**src/rtl/shift_reg_ctrl.sv**
```systemverilog
// Sequenced shift/rotate register: one start request runs amt single-bit
// steps of the latched op, or a one-edge parallel load, then pulses done.
module shift_reg_ctrl #(
  parameter int unsigned WIDTH = 4,
  parameter int unsigned AMT_W = 3
) (
  input  logic             clock,
  input  logic             reset,
  input  logic             in,
  input  logic             start,
  input  logic [2:0]       op,
  input  logic [AMT_W-1:0] amt,
  input  logic [WIDTH-1:0] load_data,
  output logic [WIDTH-1:0] out,
  output logic             sout,
  output logic             busy,
  output logic             done
);

  localparam logic [2:0] OP_LSL  = 3'd0;
  localparam logic [2:0] OP_LSR  = 3'd1;
  localparam logic [2:0] OP_ROL  = 3'd2;
  localparam logic [2:0] OP_ROR  = 3'd3;
  localparam logic [2:0] OP_ASR  = 3'd4;
  localparam logic [2:0] OP_LOAD = 3'd5;

  typedef enum logic [1:0] {
    S_IDLE = 2'd0,
    S_RUN  = 2'd1,
    S_DONE = 2'd2
  } state_t;

  state_t             r_state;
  state_t             w_state_nxt;
  logic [2:0]         r_op;
  logic [2:0]         w_op_nxt;
  logic [AMT_W-1:0]   r_count;
  logic [AMT_W-1:0]   w_count_nxt;
  logic [WIDTH-1:0]   r_out;
  logic [WIDTH-1:0]   w_out_nxt;
  logic               r_sout;
  logic               w_sout_nxt;
  logic               r_busy;
  logic               r_done;

  // State, datapath and status registers; busy/done registered from next state
  always_ff @(posedge clock) begin
    if (reset) begin
      r_state <= S_IDLE;
      r_op    <= OP_LSL;
      r_count <= '0;
      r_out   <= '0;
      r_sout  <= 1'b0;
      r_busy  <= 1'b0;
      r_done  <= 1'b0;
    end else begin
      r_state <= w_state_nxt;
      r_op    <= w_op_nxt;
      r_count <= w_count_nxt;
      r_out   <= w_out_nxt;
      r_sout  <= w_sout_nxt;
      r_busy  <= (w_state_nxt != S_IDLE);
      r_done  <= (w_state_nxt == S_DONE);
    end
  end

  // Next-state and datapath update
  always_comb begin
    w_state_nxt = r_state;
    w_op_nxt    = r_op;
    w_count_nxt = r_count;
    w_out_nxt   = r_out;
    w_sout_nxt  = r_sout;

    case (r_state)
      S_IDLE: begin
        if (start) begin
          case (op)
            OP_LOAD: begin
              w_out_nxt   = load_data;
              w_state_nxt = S_DONE;
            end
            OP_LSL, OP_LSR, OP_ROL, OP_ROR, OP_ASR: begin
              if (amt != '0) begin
                w_op_nxt    = op;
                w_count_nxt = amt;
                w_state_nxt = S_RUN;
              end else begin
                w_state_nxt = S_DONE;
              end
            end
            default: w_state_nxt = S_DONE;
          endcase
        end
      end

      S_RUN: begin
        case (r_op)
          OP_LSL: begin
            w_out_nxt  = {r_out[WIDTH-2:0], in};
            w_sout_nxt = r_out[WIDTH-1];
          end
          OP_LSR: begin
            w_out_nxt  = {in, r_out[WIDTH-1:1]};
            w_sout_nxt = r_out[0];
          end
          OP_ROL: begin
            w_out_nxt  = {r_out[WIDTH-2:0], r_out[WIDTH-1]};
            w_sout_nxt = r_out[WIDTH-1];
          end
          OP_ROR: begin
            w_out_nxt  = {r_out[0], r_out[WIDTH-1:1]};
            w_sout_nxt = r_out[0];
          end
          OP_ASR: begin
            w_out_nxt  = {r_out[WIDTH-1], r_out[WIDTH-1:1]};
            w_sout_nxt = r_out[0];
          end
          default: begin
            w_out_nxt  = r_out;
            w_sout_nxt = r_sout;
          end
        endcase
        w_count_nxt = r_count - AMT_W'(1);
        if (r_count == AMT_W'(1)) begin
          w_state_nxt = S_DONE;
        end
      end

      S_DONE: w_state_nxt = S_IDLE;

      default: w_state_nxt = S_IDLE;
    endcase
  end

  assign out  = r_out;
  assign sout = r_sout;
  assign busy = r_busy;
  assign done = r_done;

endmodule
```
**config.mk**
```make
export PLATFORM = ihp-sg13g2
export DESIGN_NAME = shift_reg_ctrl
export DESIGN_NICKNAME = d
export VERILOG_FILES = /design/src/rtl/shift_reg_ctrl.sv
export SDC_FILE = /design/constraint.sdc
export NUM_CORES = 1
export LEC_CHECK = 0
export ABC_CLOCK_PERIOD_IN_PS = 1200
export BUFFER_PORTS_ARGS = -buffer_cell sg13g2_buf_2
export CORE_AREA = 25 25 88 91
export CTS_CLUSTER_SIZE = 5
export DETAILED_ROUTE_END_ITERATION = 10
export DIE_AREA = 0 0 113 116
export PLACE_DENSITY_LB_ADDON = 0.12
export SETUP_SLACK_MARGIN = 0.5
export SLEW_MARGIN = 5
export SYNTH_ARGS = -nofsm -noshare
export SYNTH_HDL_FRONTEND = slang
export SYNTH_SLANG_ARGS = --single-unit
```
**constraint.sdc**
```tcl
create_clock -name clock -period 1.2 [get_ports clock]
set_input_delay 0.06 -clock clock [delete_from_list [all_inputs] [get_ports clock]]
set_output_delay 0.06 -clock clock [all_outputs]
set_load 0.05 [all_outputs]
```
After elaboration in Yosys (flattened, before gate mapping):

Cells that the tools add are included.
Widths: inputs -> output; s select.

* $add $sub $neg: 1
* eq/ne operators: 19
* muxes and demuxes: 14
* reduce and logical (&&, ||, !) cells: 15

Operators by type and width (number)
* $pmux 4 s5: 1
* $eq 3x2->1 const B: 4
* $reduce_and 4->1: 3
* $eq 3x1->1 const B: 3
* $eq 3x3->1 const B: 3
* $mux 3: 3
* $mux 2: 4
* $mux 4: 2
* $pmux 4 s2: 1
* $logic_not 3->1: 2
* $ne 2x2->1 const B: 3
* $ne 6x1->1 const B: 1
* $pmux 3 s2: 1
* $reduce_bool 2->1: 3
* $ne 5x1->1 const B: 1
* $reduce_and 5->1: 1
* $reduce_or 5->1: 1
* $ne 2x1->1 const B: 2
* $pmux 2 s2: 1
* $reduce_bool 3->1: 1
* $reduce_or 3->1: 1
* $sub 3x1->3 const B: 1
* $eq 2x1->1 const B: 1
* $eq 2x2->1 const B: 1
* other kinds (4): 4

* flip-flop bits (word level): 15
* bits of input ports: 14
* output and inout bits: 7
* word-level logic and storage cells: 57

Logic depth before layout (Yosys ltp):

Gate-level depths: netlist (run 1).

* depth after elaboration: 6
* depth in mapped cells: 5
* gate-level depth less buffers: 4

Worst setup path after synthesis (run 1):

No wires, ideal clock.

* path kind: flip-flop to flip-flop
* start point: reg done (netlist name)
* end point: reg r_op[0]
* arrival time: 0.914 ns
* slack: 0.169 ns
* cell stages (with the launch flop): 6
* buffers on the path: 1
* period minus slack after synthesis: 1.031 ns
* cells stage by stage: dfrbpq_1 -> nor2b_1 -> nand4_1 -> buf_4 -> mux2_1 -> and2_1

RTL lines
* end signal, assigned: RTL line 58 `r_op <= w_op_nxt;`
* end, declared: RTL line 35 `logic [2:0] r_op;`

==> impl_summary.log, run 1 <==
INFO  metric hp-class = input pin to flop
INFO  metric yosysWarnings = 1
INFO  metric initial_core_utilization = 0.398
INFO  metric synth_largest_area_cell = sg13g2_dfrbpq_1
INFO  metric vias_in_the_first_global_route = 945
INFO  metric die_x = 113 µm
INFO  metric critPathMaxStageDelay = 0.22 ns
INFO  metric dp_slack = 0.207 ns
INFO  metric rows = 17
INFO  metric io-pin-count = 21
INFO  metric drive_above_1_share = 0.335
INFO  metric timing.critical_path.cells = buf_2 -> nor2b_2 -> buf_2 -> nand2_2 -> a21o_1 -> o21ai_1
INFO  metric tap_cells = 0
INFO  metric grt_usage = 0.0399
INFO  metric cp_slowest_cell = sg13g2_dfrbpq_2
INFO  metric detailroute.wirelength.metal3 = 1470 µm
INFO  metric h_tree_depth = 1
INFO  metric n_fill_cell = 249
INFO  metric synth-seq-area-share = 0.430
INFO  metric grt_first_pass_wirelength = 5880 µm
INFO  metric slew_headroom = 0.926
INFO  metric drc = 0
INFO  metric synth_top_cells_by_area = sg13g2_dfrbpq_1 (43%), sg13g2_mux2_1 (5.7%), sg13g2_o21ai_1 (5.7%)
INFO  metric post_synth_inst_count = 107
INFO  metric place.detailed.hpwl = 2710 µm
INFO  metric worst-slew-pin-transition = 0.186 ns
INFO  metric io_buffer_count = 20
INFO  metric worst_setup_hold_path_clk_slew = 0.08 ns
INFO  metric pins_over_their_fanout_limit = 0
INFO  metric post_drt_wl_per_cell = 22.2 µm
INFO  metric top_layer_used = Metal4
INFO  metric max_cap_viol_count = 0
INFO  metric cts.sinks = 14
INFO  metric fmaxAchievable = 1090 MHz
INFO  metric crit_path_end_kind = flop
INFO  metric routed_via_density = 5.64
INFO  metric die-height = 116 µm
INFO  metric insertion_delay = 0.17 ns
INFO  metric grt_start_max_net_pins = 9
INFO  metric synth.avg_cell_area = 14.9 µm²
INFO  metric routed-wl-metal4 = 150 µm
INFO  metric run_status = complete, no violations
INFO  metric postLayoutSetupSlackWorst = 0.280 ns
INFO  metric area.growth.synth_to_final = 40.9%
INFO  metric wl_metal2 = 2150 µm
INFO  metric post-route-min-period = 0.920 ns
INFO  metric critPathTopFamily = flip-flops
INFO  metric synth_flop_cell = sg13g2_dfrbpq_1
INFO  metric worstSetupStartpointType = flop
INFO  metric layoutNonFillerInstCount = 170
INFO  metric timing.setup.critical_path_class = flop to flop
INFO  metric post_synth_num_cell_types = 27
INFO  metric hold-path-cell-count = 3
INFO  metric grt.overflow.total = 0
INFO  metric area_share_of_the_leading_cell_type_in_the_synthesized_netlist = 0.430
INFO  metric insertedDiodeCount = 0
INFO  metric leakagePower = 0.119 µW
INFO  metric design.die.area = 0.0131 mm²
INFO  metric detail_route.iter0.violations = 45
INFO  metric r2r_slack = 0.28 ns
INFO  metric cp.depth = 6
INFO  metric tritoncts = done
INFO  metric worst_clock_skew_on_the_final_layout = 0.000828 ns
INFO  metric worst_case_clock_buffer_depth = 2
INFO  metric setup_repair_after_global_routing_missed_its_margin = yes
INFO  metric core_area = 0.00401 mm²
INFO  metric setup_total_negative_slack = 0 ns
INFO  metric ant_nets = 0
INFO  metric timing.reg2reg.worst_path_depth = 6
INFO  metric fin_nets = 186
INFO  metric critical_path_arrival = 0.97 ns
INFO  metric num_vias = 958
INFO  metric timing.critical_path.required = 1.25 ns
INFO  metric grt_antenna_before_repair = 0
INFO  metric routed_wl = 3780 µm
INFO  metric largest_driver_fanout_on_the_critical_path = 6
INFO  metric cts-buffers-inserted = 3
INFO  metric finalCritPeriodShare = 0.767
INFO  metric clk_root_buffer_cell = sg13g2_buf_2
INFO  metric p_per_area = 499 mW/mm²
INFO  metric final_weighted_congestion_in_routability_driven_placement = 0.499
INFO  metric dp.cells = 141
INFO  metric critical_path_buf_inv_count = 2
INFO  metric ir_drop = 2.76 mV
INFO  metric drtPass1Iterations = 4
INFO  metric final_util = 0.561
INFO  metric setup_viol = 0
INFO  metric hold_viol_final = 0
INFO  metric synth.ff_latch_count = 14
INFO  metric synth_area = 0.00160 mm²
INFO  metric timing_max_transition_violations_final = 0
INFO  metric crit_path_frequent_cell = sg13g2_buf_2
-- worst paths after layout --
kind,from,to
max,done,out[0]
min,amt[0],r_count[0]
max reg2reg,done,out[0]
min reg2reg,done,busy
-- layout by cell type, fill, tap and decap left out, drive strengths merged --
cell and n:
nand3b 1, nand2 5, a21o 1, nand3 2
tiehi 14, nor2 8, o21ai 10, a22oi 4
nor4 2, or2 2, a221oi 4, nor3 7
nand2b 7, buf 53, dlygate4sd3 1, or3 1
and3 3, or4 1, a21oi 7, dfrbpq 14
and2 5, mux2 5, nand4 2, inv 8
nor2b 3
-- power by group --
| group | switching, µW | internal [µW] | total [µW] |
|---|---|---|---|
| logic | 146 | 128 | 275 |
| clock network | 90.6 | 50.4 | 141 |
| registers | 25.6 | 682 | 707 |
| total | 263 | 861 | 1120 |
-- cell type report --
class,count,area (µm²),share of cell area
clock buffers,3,27.2,0.0121
tie cells,14,102,0.0452
multi-input cells,80,894,0.398
repair buffers,51,484,0.215
flip-flops and latches,14,697,0.310
inverters,8,45.4,0.0202
-- through the flow --
stage	power [µW]	hold slack (ns)	area [µm²]
floorplan	867	0.171	1710
global placement	926	0.198	1880
detailed placement	929	0.199	1880
CTS	1100	0.0626	2100
global route	1180	0.0833	2250
finish	1120	0.0878	2250
-- Yosys cell counts, types with 2 or more instances --
cell type / number
sg13g2_nand2_1: 4
sg13g2_and3_1: 3
sg13g2_nor4_1: 2
sg13g2_nor2_1: 8
sg13g2_and2_1: 5
sg13g2_inv_1: 8
sg13g2_mux2_1: 5
sg13g2_nand4_1: 2
sg13g2_or2_1: 2
sg13g2_a21oi_1: 7
sg13g2_buf_4: 2
sg13g2_nand3_1: 2
sg13g2_nor2b_1: 3
sg13g2_a22oi_1: 4
sg13g2_nand2b_1: 7
sg13g2_a221oi_1: 4
sg13g2_o21ai_1: 10
sg13g2_dfrbpq_1: 14
sg13g2_nor3_1: 7
-- per-layer routing --
metal	GRT usage	up-vias
Metal4	0.00105	0
Metal5	0	-
Metal2	0.107	422
Metal1	-	504
Metal3	0.0571	32
-- registers in the layout (all words and copies together), names as in the netlist --
signal   flops
busy         1
done         1
out          4
r_count      3
r_op         3
r_state      1
sout         1
-- cell families after synthesis --
family,after synthesis,share of synthesized area
buffers and inverters,12,0.0557
DFF,14,0.430
muxes,5,0.0568
and+or+nand+nor,49,0.285
other,1,0.00455
AOI/OAI and AO/OA,26,0.168
-- worst reg2reg max path, stage by stage, from the launching register on --
cell	delay, ns
sg13g2_dfrbpq_2	0.22
sg13g2_buf_2	0.08
sg13g2_nor2b_2	0.10
sg13g2_buf_2	0.11
sg13g2_nand2_2	0.08
sg13g2_a21o_1	0.13
sg13g2_o21ai_1	0.07
-- what timing repair did --
action	CTS	global route
endpoints found under the hold margin	1	0
setup buffers	17	8
pin swaps	10	9
resized for setup	11	14
hold buffers	1	0
endpoints found under the setup margin	13	15
(Power assumes the default switching activity.)
==> run 2, diff against run 1 <==
--- a/config.mk
+++ b/config.mk
@@ -5,7 +5,8 @@
 export SDC_FILE = /design/constraint.sdc
 export NUM_CORES = 1
 export LEC_CHECK = 0
-export ABC_CLOCK_PERIOD_IN_PS = 1200
+export ABC_AREA = 1
+export ABC_CLOCK_PERIOD_IN_PS = 800
 export BUFFER_PORTS_ARGS = -buffer_cell sg13g2_buf_2
 export CORE_AREA = 25 25 88 91
 export CTS_CLUSTER_SIZE = 5
==> constraint.sdc (replaced) <==
create_clock -name clock -period 0.8 [get_ports clock]
set_input_delay 0.04 -clock clock [delete_from_list [all_inputs] [get_ports clock]]
set_output_delay 0.04 -clock clock [all_outputs]
set_load 0.05 [all_outputs]
==> impl_summary.log, run 2 <==
INFO  metric run_status = finished with violations (was complete, no violations)
INFO  metric violations = negative setup slack
INFO  metric synth_commonest_cells = sg13g2_a21oi_1 (18), sg13g2_nand2_1 (17), sg13g2_o21ai_1 (17) (was sg13g2_dfrbpq_1 (14), sg13g2_o21ai_1 (10), sg13g2_inv_1 (8), sg13g2_nor2_1 (8))
INFO  metric grt.overflow.total = 0 (unchanged)
INFO  metric hold_viol_final = 0 (unchanged)
INFO  metric grt_usage = 0.0385 (was 0.0399)
INFO  metric hp-class = input pin to flop (unchanged)
INFO  metric die_x = 113 µm (unchanged)
INFO  metric p_per_area = 767 mW/mm² (was 499 mW/mm²)
INFO  metric grt_antenna_before_repair = 0 (unchanged)
INFO  metric setup_viol = 10 (was 0)
INFO  metric insertedDiodeCount = 0 (unchanged)
INFO  metric regArea = 706 µm² (was 697 µm²)
INFO  metric cts.sinks = 14 (unchanged)
INFO  metric area.growth.synth_to_final = 48.0% (was 40.9%)
INFO  metric tap_cells = 0 (unchanged)
INFO  metric detail_route.iter0.violations = 52 (was 45)
INFO  metric ir_drop = 15.1 mV (was 2.76 mV)
INFO  metric final_common_cell = sg13g2_buf_1 (was sg13g2_buf_2)
INFO  metric yosysWarnings = 1 (unchanged)
INFO  metric finalCritPeriodShare = 1.06 (was 0.767)
INFO  metric synth_largest_area_cell = sg13g2_dfrbpq_1 (unchanged)
INFO  metric critPathMaxStageDelay = 0.23 ns (was 0.22 ns)
INFO  metric slew_headroom = 0.926 (about the same)
INFO  metric largest_register_ff_count = 4 (unchanged)
INFO  metric vias_in_the_first_global_route = 962 (was 945)
INFO  metric multi_input_area = 789 µm² (was 894 µm²)
INFO  metric post_synth_xor_area_fraction = 0.00916 (was 0)
INFO  metric synth-seq-area-share = 0.433 (was 0.430)
INFO  metric critical_path_arrival = 0.93 ns (was 0.97 ns)
INFO  metric design_power_total = 1800 µW (was 1120 µW)
INFO  metric area_share_of_the_leading_cell_type_in_the_synthesized_netlist = 0.433 (was 0.430)
INFO  metric drtPass1Iterations = 4 (unchanged)
INFO  metric critical_path_buf_inv_count = 2 (unchanged)
INFO  metric timing.critical_path.cells = inv_4 -> nor2_2 -> buf_2 -> nand3_1 -> o21ai_1 -> nand2_1 -> nor2b_1 (was buf_2 -> nor2b_2 -> buf_2 -> nand2_2 -> a21o_1 -> o21ai_1)
INFO  metric dominant_combinational_cell_family_by_area_after_synthesis = simple AND/OR/NAND/NOR gates (unchanged)
INFO  metric drc = 0 (unchanged)
INFO  metric post_drt_wl_per_cell = 18.3 µm (was 22.2 µm)
INFO  metric worst_clock_skew_on_the_final_layout = 0.00588 ns (was 0.000828 ns)
INFO  metric insertion_delay = 0.19 ns (was 0.17 ns)
INFO  metric synth.ff_latch_count = 14 (unchanged)
INFO  metric synth_top_cells_by_area = sg13g2_dfrbpq_1 (43%), sg13g2_a21oi_1 (10%), sg13g2_o21ai_1 (9.7%) (was sg13g2_dfrbpq_1 (43%), sg13g2_mux2_1 (5.7%), sg13g2_o21ai_1 (5.7%))
INFO  metric post_synth_num_cell_types = 21 (was 27)
INFO  metric postLayoutSetupSlackWorst = -0.0451 ns (was 0.280 ns)
INFO  metric worstSetupStartpointType = flop (unchanged)
INFO  metric leakagePower = 0.117 µW (was 0.119 µW)
INFO  metric cts.hold.buffers_added = 0 (was 1)
INFO  metric leading_cell_types_in_the_layout_fill_and_taps_excluded = sg13g2_buf_1 (31), sg13g2_buf_2 (20), sg13g2_o21ai_1 (17) (was sg13g2_buf_2 (31), sg13g2_buf_1 (17), sg13g2_tiehi (14))
INFO  metric fmaxAchievable = 1180 MHz (was 1090 MHz)
INFO  metric final_util = 0.585 (was 0.561)
INFO  metric cts-buffers-inserted = 3 (unchanged)
INFO  metric initial_core_utilization = 0.395 (was 0.398)
INFO  metric top_count_cell_post_synth = sg13g2_a21oi_1 (was sg13g2_dfrbpq_1)
INFO  metric worst-slew-pin-transition = 0.185 ns (was 0.186 ns)
INFO  metric fin_nets = 206 (was 186)
INFO  metric num_vias = 949 (was 958)
INFO  metric grt_start_max_net_pins = 9 (unchanged)
INFO  metric global_route.usage.metal2 = 0.0970 (was 0.107)
INFO  metric globalRoutemetal3Util = 0.0605 (was 0.0571)
INFO  metric timing.critical_path.required = 0.89 ns (was 1.25 ns)
INFO  metric synth_area = 0.00158 mm² (was 0.00160 mm²)
INFO  metric place.detailed.hpwl = 2670 µm (was 2710 µm)
INFO  metric grt_first_pass_wirelength = 5580 µm (was 5880 µm)
INFO  metric cp_slowest_cell = sg13g2_dfrbpq_2 (unchanged)
INFO  metric largest_driver_fanout_on_the_critical_path = 6 (unchanged)
INFO  metric drive_above_1_share = 0.330 (was 0.335)
INFO  metric io_buffer_count = 20 (unchanged)
INFO  metric timing_max_transition_violations_final = 0 (unchanged)
INFO  metric final_layout_worst_hold_slack = 0.0323 ns (was 0.0878 ns)
INFO  metric io-pin-count = 21 (unchanged)
INFO  metric die-height = 116 µm (unchanged)
INFO  metric r2r_slack = -0.05 ns (was 0.28 ns)
INFO  metric setup_repair_after_global_routing_missed_its_margin = yes (unchanged)
INFO  metric worst_setup_hold_path_clk_slew = 0.09 ns (was 0.08 ns)
INFO  metric crit_path_end_kind = flop (unchanged)
INFO  metric post-route-min-period = 0.845 ns (was 0.920 ns)
INFO  metric ant_nets = 0 (unchanged)
INFO  metric clk_root_buffer_cell = sg13g2_buf_2 (unchanged)
INFO  metric synth_flop_cell = sg13g2_dfrbpq_1 (unchanged)
INFO  metric routed_wl = 3500 µm (was 3780 µm)
INFO  metric design.die.area = 0.0131 mm² (unchanged)
INFO  metric routed_via_density = 4.97 (was 5.64)
INFO  metric max_cap_viol_count = 0 (unchanged)
INFO  metric grtUsagemetal4 = 0 (was 0.00105)
INFO  metric yosys.area_share.simple = 0.243 (was 0.285)
INFO  metric synth-compound-area-share = 0.226 (was 0.168)
INFO  metric n_fill_cell = 239 (was 249)
INFO  metric critPathTopFamily = simple AND/OR/NAND/NOR gates (was flip-flops)
INFO  metric tritoncts = done (unchanged)
INFO  metric post_synth_inst_count = 118 (was 107)
INFO  metric h_tree_depth = 1 (unchanged)
INFO  metric synth.avg_cell_area = 13.4 µm² (was 14.9 µm²)
INFO  metric core_area = 0.00401 mm² (unchanged)
INFO  metric final_weighted_congestion_in_routability_driven_placement = 0.500 (was 0.499)
INFO  metric rows = 17 (unchanged)
INFO  metric pins_over_their_fanout_limit = 0 (unchanged)
INFO  metric worst_case_clock_buffer_depth = 2 (unchanged)
INFO  metric synth_mux_area_frac = 0 (was 0.0568)
INFO  metric dp_slack = -0.0530 ns (was 0.207 ns)
INFO  metric grt_most_used_layer = Metal2 (unchanged)
INFO  metric timing.setup.critical_path_class = flop to flop (unchanged)
==> run 2: cell types whose count changed after synthesis, moves of 5 or more <==
cell	change
sg13g2_mux2_1	-5
sg13g2_nand3_1	+5
sg13g2_nor3_1	-5
sg13g2_inv_1	+7
sg13g2_o21ai_1	+7
sg13g2_nand2_1	+13
sg13g2_and2_1	-5
sg13g2_a21oi_1	+11
==> run 2: what timing repair did <==
| action | 4_1_cts | 5_1_grt |
|---|---|---|
| endpoints found under the setup margin | 21 | 21 |
| setup buffers | 4 | 5 |
| resized for setup | 30 | 4 |
| pin swaps | 3 | 4 |
| gates cloned | 0 | 0 |
==> run 2: layer usage <==
layer	vias up	wire length [µm]
Metal1	532	-
Metal2	399	1940
Metal3	18	1500
Metal4	0	53
Metal5	-	0
==> run 2: logic make-up (layout without fill, tap and decap cells) <==
| logic type | count (synthesis) | count (layout) |
|---|---|---|
| simple gates | 45 | 45 |
| compound gates | 38 | 38 |
| buf+inv | 19 | 79 |
| flops | 14 | 14 |
| other cells | 1 | 14 |
| xor+xnor | 1 | 1 |
==> run 2: through the flow <==
| stage | TNS [ns] | cell area, µm² | std cells |
|---|---|---|---|
| 5_1_grt | -0.987 | 2340 | 191 |
| 3_5_place_dp | -0.208 | 2060 | 178 |
| 3_3_place_gp | -0.130 | 2060 | 178 |
| 2_1_floorplan | -0.373 | 1690 | 131 |
| 4_1_cts | -0.254 | 2300 | 186 |
| 6_report | -0.238 | 2340 | 191 |
==> run 2: final timing paths <==
kind              startpoint          to  depth (start not counted)
setup / recovery  r_state[0]  r_count[1]                          7
hold / removal         reset        busy                          2
setup reg to reg  r_state[0]  r_count[1]                          7
hold reg to reg   r_count[2]  r_count[2]                          2
==> run 2: cell type report <==
cell class,instances,area share
Inverter,18,0.0488
Timing Repair Buffer,57,0.255
Sequential cell,14,0.301
Tie cell,14,0.0433
Clock buffer,4,0.0147
Multi-Input combinational cell,84,0.337
==> run 2: power by group <==
group          switching, µW  internal, µW  total, µW
registers               38.4          1030       1070
logic                    255           225        480
clock network            158          89.9        248
total                    452          1350       1800
==> run 2: worst register-to-register path: stages (launching register included) <==
cell             delay, ns
sg13g2_dfrbpq_2       0.23
sg13g2_inv_4          0.03
sg13g2_nor2_2         0.09
sg13g2_buf_2          0.13
sg13g2_nand3_1        0.08
sg13g2_o21ai_1        0.05
sg13g2_nand2_1        0.06
sg13g2_nor2b_1        0.07
==> run 3, diff against run 2 <==
--- a/config.mk
+++ b/config.mk
@@ -8,11 +8,12 @@
 export ABC_AREA = 1
 export ABC_CLOCK_PERIOD_IN_PS = 800
 export BUFFER_PORTS_ARGS = -buffer_cell sg13g2_buf_2
-export CORE_AREA = 25 25 88 91
+export CORE_MARGIN = 25
+export CORE_UTILIZATION = 30
 export CTS_CLUSTER_SIZE = 5
 export DETAILED_ROUTE_END_ITERATION = 10
-export DIE_AREA = 0 0 113 116
 export PLACE_DENSITY_LB_ADDON = 0.12
+export REMOVE_ABC_BUFFERS = 1
 export SETUP_SLACK_MARGIN = 0.5
 export SLEW_MARGIN = 5
 export SYNTH_ARGS = -nofsm -noshare
==> impl_summary.log, run 3 (same netlist as run 2, synthesis figures left out) <==
INFO  metric grt_first_pass_wirelength = 5710 µm (was 5580 µm)
INFO  metric drtPass1Iterations = 4 (unchanged)
INFO  metric die_x = 123 µm (was 113 µm)
INFO  metric post_drt_wl_per_cell = 18.9 µm (was 18.3 µm)
INFO  metric grt_antenna_before_repair = 0 (unchanged)
INFO  metric tap_cells = 0 (unchanged)
INFO  metric final_common_cell = sg13g2_buf_1 (unchanged)
INFO  metric detailed_place.area = 0.00207 mm² (was 0.00206 mm²)
INFO  metric dp.cells = 180 (was 178)
INFO  metric worst-slew-pin-transition = 0.188 ns (was 0.185 ns)
INFO  metric insertedDiodeCount = 0 (unchanged)
INFO  metric regArea = 702 µm² (was 706 µm²)
INFO  metric die-height = 123 µm (was 116 µm)
INFO  metric critPathMaxStageDelay = 0.21 ns (was 0.23 ns)
INFO  metric design_power_total = 1850 µW (was 1800 µW)
INFO  metric critPathTopFamily = buffers and inverters (was simple AND/OR/NAND/NOR gates)
INFO  metric stdcell_area = 0.00235 mm² (was 0.00234 mm²)
INFO  metric grt_start_max_net_pins = 9 (unchanged)
INFO  metric detail_route.iter0.violations = 63 (was 52)
INFO  metric run_status = finished with violations (unchanged)
INFO  metric worst_clock_skew_on_the_final_layout = 0.000845 ns (was 0.00588 ns)
INFO  metric cp_slowest_cell = sg13g2_dfrbpq_2 (unchanged)
INFO  metric h_tree_depth = 1 (unchanged)
INFO  metric io_buffer_count = 20 (unchanged)
INFO  metric tritoncts = done (unchanged)
INFO  metric setup_total_negative_slack = -0.243 ns (was -0.238 ns)
INFO  metric initial_core_utilization = 0.323 (was 0.395)
INFO  metric fmaxAchievable = 1150 MHz (was 1180 MHz)
INFO  metric post-route-min-period = 0.871 ns (was 0.845 ns)
INFO  metric cts.hold.buffers_added = 0 (unchanged)
INFO  metric critical_path_buf_inv_count = 3 (was 2)
INFO  metric worstSetupStartpointType = flop (unchanged)
INFO  metric ant_nets = 0 (unchanged)
INFO  metric cts-buffers-inserted = 3 (unchanged)
INFO  metric routed_via_density = 4.99 (was 4.97)
INFO  metric slew_headroom = 0.925 (was 0.926)
INFO  metric worst_case_clock_buffer_depth = 2 (unchanged)
INFO  metric drc = 0 (unchanged)
INFO  metric postLayoutSetupSlackWorst = -0.0706 ns (was -0.0451 ns)
INFO  metric multi_input_area = 782 µm² (was 789 µm²)
INFO  metric violations = negative setup slack (unchanged)
INFO  metric hp-class = input pin to flop (unchanged)
INFO  metric timing_max_transition_violations_final = 0 (unchanged)
INFO  metric cts.sinks = 14 (unchanged)
INFO  metric grt_usage = 0.0332 (was 0.0385)
INFO  metric ir_drop = 4.85 mV (was 15.1 mV)
INFO  metric setup_repair_after_global_routing_missed_its_margin = yes (unchanged)
INFO  metric n_fill_cell = 329 (was 239)
INFO  metric drive_above_1_share = 0.309 (was 0.330)
INFO  metric timing.critical_path.required = 0.87 ns (was 0.89 ns)
INFO  metric clk_root_buffer_cell = sg13g2_buf_4 (was sg13g2_buf_2)
INFO  metric crit_path_end_kind = flop (unchanged)
INFO  metric dp_slack = -0.0854 ns (was -0.0530 ns)
INFO  metric timing.critical_path.cells = inv_4 -> nor2_2 -> buf_1 -> buf_2 -> nand2_2 -> a22oi_1 -> nor3_2 (was inv_4 -> nor2_2 -> buf_2 -> nand3_1 -> o21ai_1 -> nand2_1 -> nor2b_1)
INFO  metric leakagePower = 0.168 µW (was 0.117 µW)
INFO  metric rows = 18 (was 17)
INFO  metric core_area = 0.00490 mm² (was 0.00401 mm²)
INFO  metric largest_register_ff_count = 4 (unchanged)
INFO  metric area.growth.synth_to_final = 48.3% (was 48.0%)
INFO  metric max_cap_viol_count = 0 (unchanged)
INFO  metric io-pin-count = 21 (unchanged)
INFO  metric place.detailed.hpwl = 2850 µm (was 2670 µm)
INFO  metric layoutNonFillerInstCount = 194 (was 191)
INFO  metric grt.overflow.total = 0 (unchanged)
INFO  metric hold_viol_final = 0 (unchanged)
INFO  metric vias_in_the_first_global_route = 969 (was 962)
INFO  metric insertion_delay = 0.18 ns (was 0.19 ns)
INFO  metric fin_nets = 210 (was 206)
INFO  metric leading_cell_types_in_the_layout_fill_and_taps_excluded = sg13g2_buf_1 (32), sg13g2_buf_2 (20), sg13g2_a21oi_1 (18) (was sg13g2_buf_1 (31), sg13g2_buf_2 (20), sg13g2_o21ai_1 (17))
INFO  metric worst_setup_hold_path_clk_slew = 0.05 ns (was 0.09 ns)
INFO  metric final_weighted_congestion_in_routability_driven_placement = 0.470 (was 0.500)
INFO  metric pins_over_their_fanout_limit = 0 (unchanged)
INFO  metric p_per_area = 786 mW/mm² (was 767 mW/mm²)
INFO  metric critical_path_arrival = 0.94 ns (was 0.93 ns)
INFO  metric setup_viol = 8 (was 10)
INFO  metric finalCritPeriodShare = 1.09 (was 1.06)
INFO  metric largest_driver_fanout_on_the_critical_path = 4 (was 6)
INFO  metric num_vias = 969 (was 949)
INFO  metric routed_wl = 3660 µm (was 3500 µm)
INFO  metric design.die.area = 0.0150 mm² (was 0.0131 mm²)
INFO  metric timing.setup.critical_path_class = flop to flop (unchanged)
==> run 3: path summary, 6_finish.rpt <==
path / startpoint / to / slack (ns) / depth (start not counted)
max: r_state[0] / r_count[0] / -0.07 / 7
min: reset / r_count[2] / 0.04 / 2
max reg2reg: r_state[0] / r_count[0] / -0.07 / 7
min reg2reg: r_count[2] / r_count[2] / 0.33 / 2
==> run 3: routing by layer <==
metal	wire length [µm]	up-vias	global-route usage
Metal5	7	-	0
Metal2	2030	405	0.0841
Metal1	-	538	-
Metal4	75	2	0
Metal3	1550	24	0.0522
==> run 3: timing repair <==
action | in CTS | in global routing
setup buffers | 8 | 3
pin swaps | 8 | 7
setup endpoints to repair | 21 | 21
gates resized for setup | 28 | 7
==> run 3: through the flow <==
stage                     hold WS (ns)   util
after floorplan                 0.0899      -
after global placement           0.230  0.423
after detailed placement         0.232  0.423
after CTS                       0.0444  0.471
after global routing            0.0472  0.480
final                           0.0449  0.480
==> run 3: power by group <==
group,internal (µW),total (µW),switching [µW]
clock,139,289,150
sequential,1040,1080,38.5
combinational,224,479,256
total,1400,1850,445
==> run 3: layout make-up <==
type | instances | area share
clock buffers | 3 | 0.0185
multi-input cells | 84 | 0.333
tie cells | 14 | 0.0432
repair buffers | 61 | 0.259
inverters | 18 | 0.0479
flip-flops and latches | 14 | 0.299
==> run 3: worst register-to-register path: cells and delay by family (launching register included) <==
kind / cells / stage delay (ns)
buffers and inverters: 3 / 0.23
AO/OA/AOI/OAI: 1 / 0.12
AND/OR/NAND/NOR: 3 / 0.21
flip-flops: 1 / 0.21
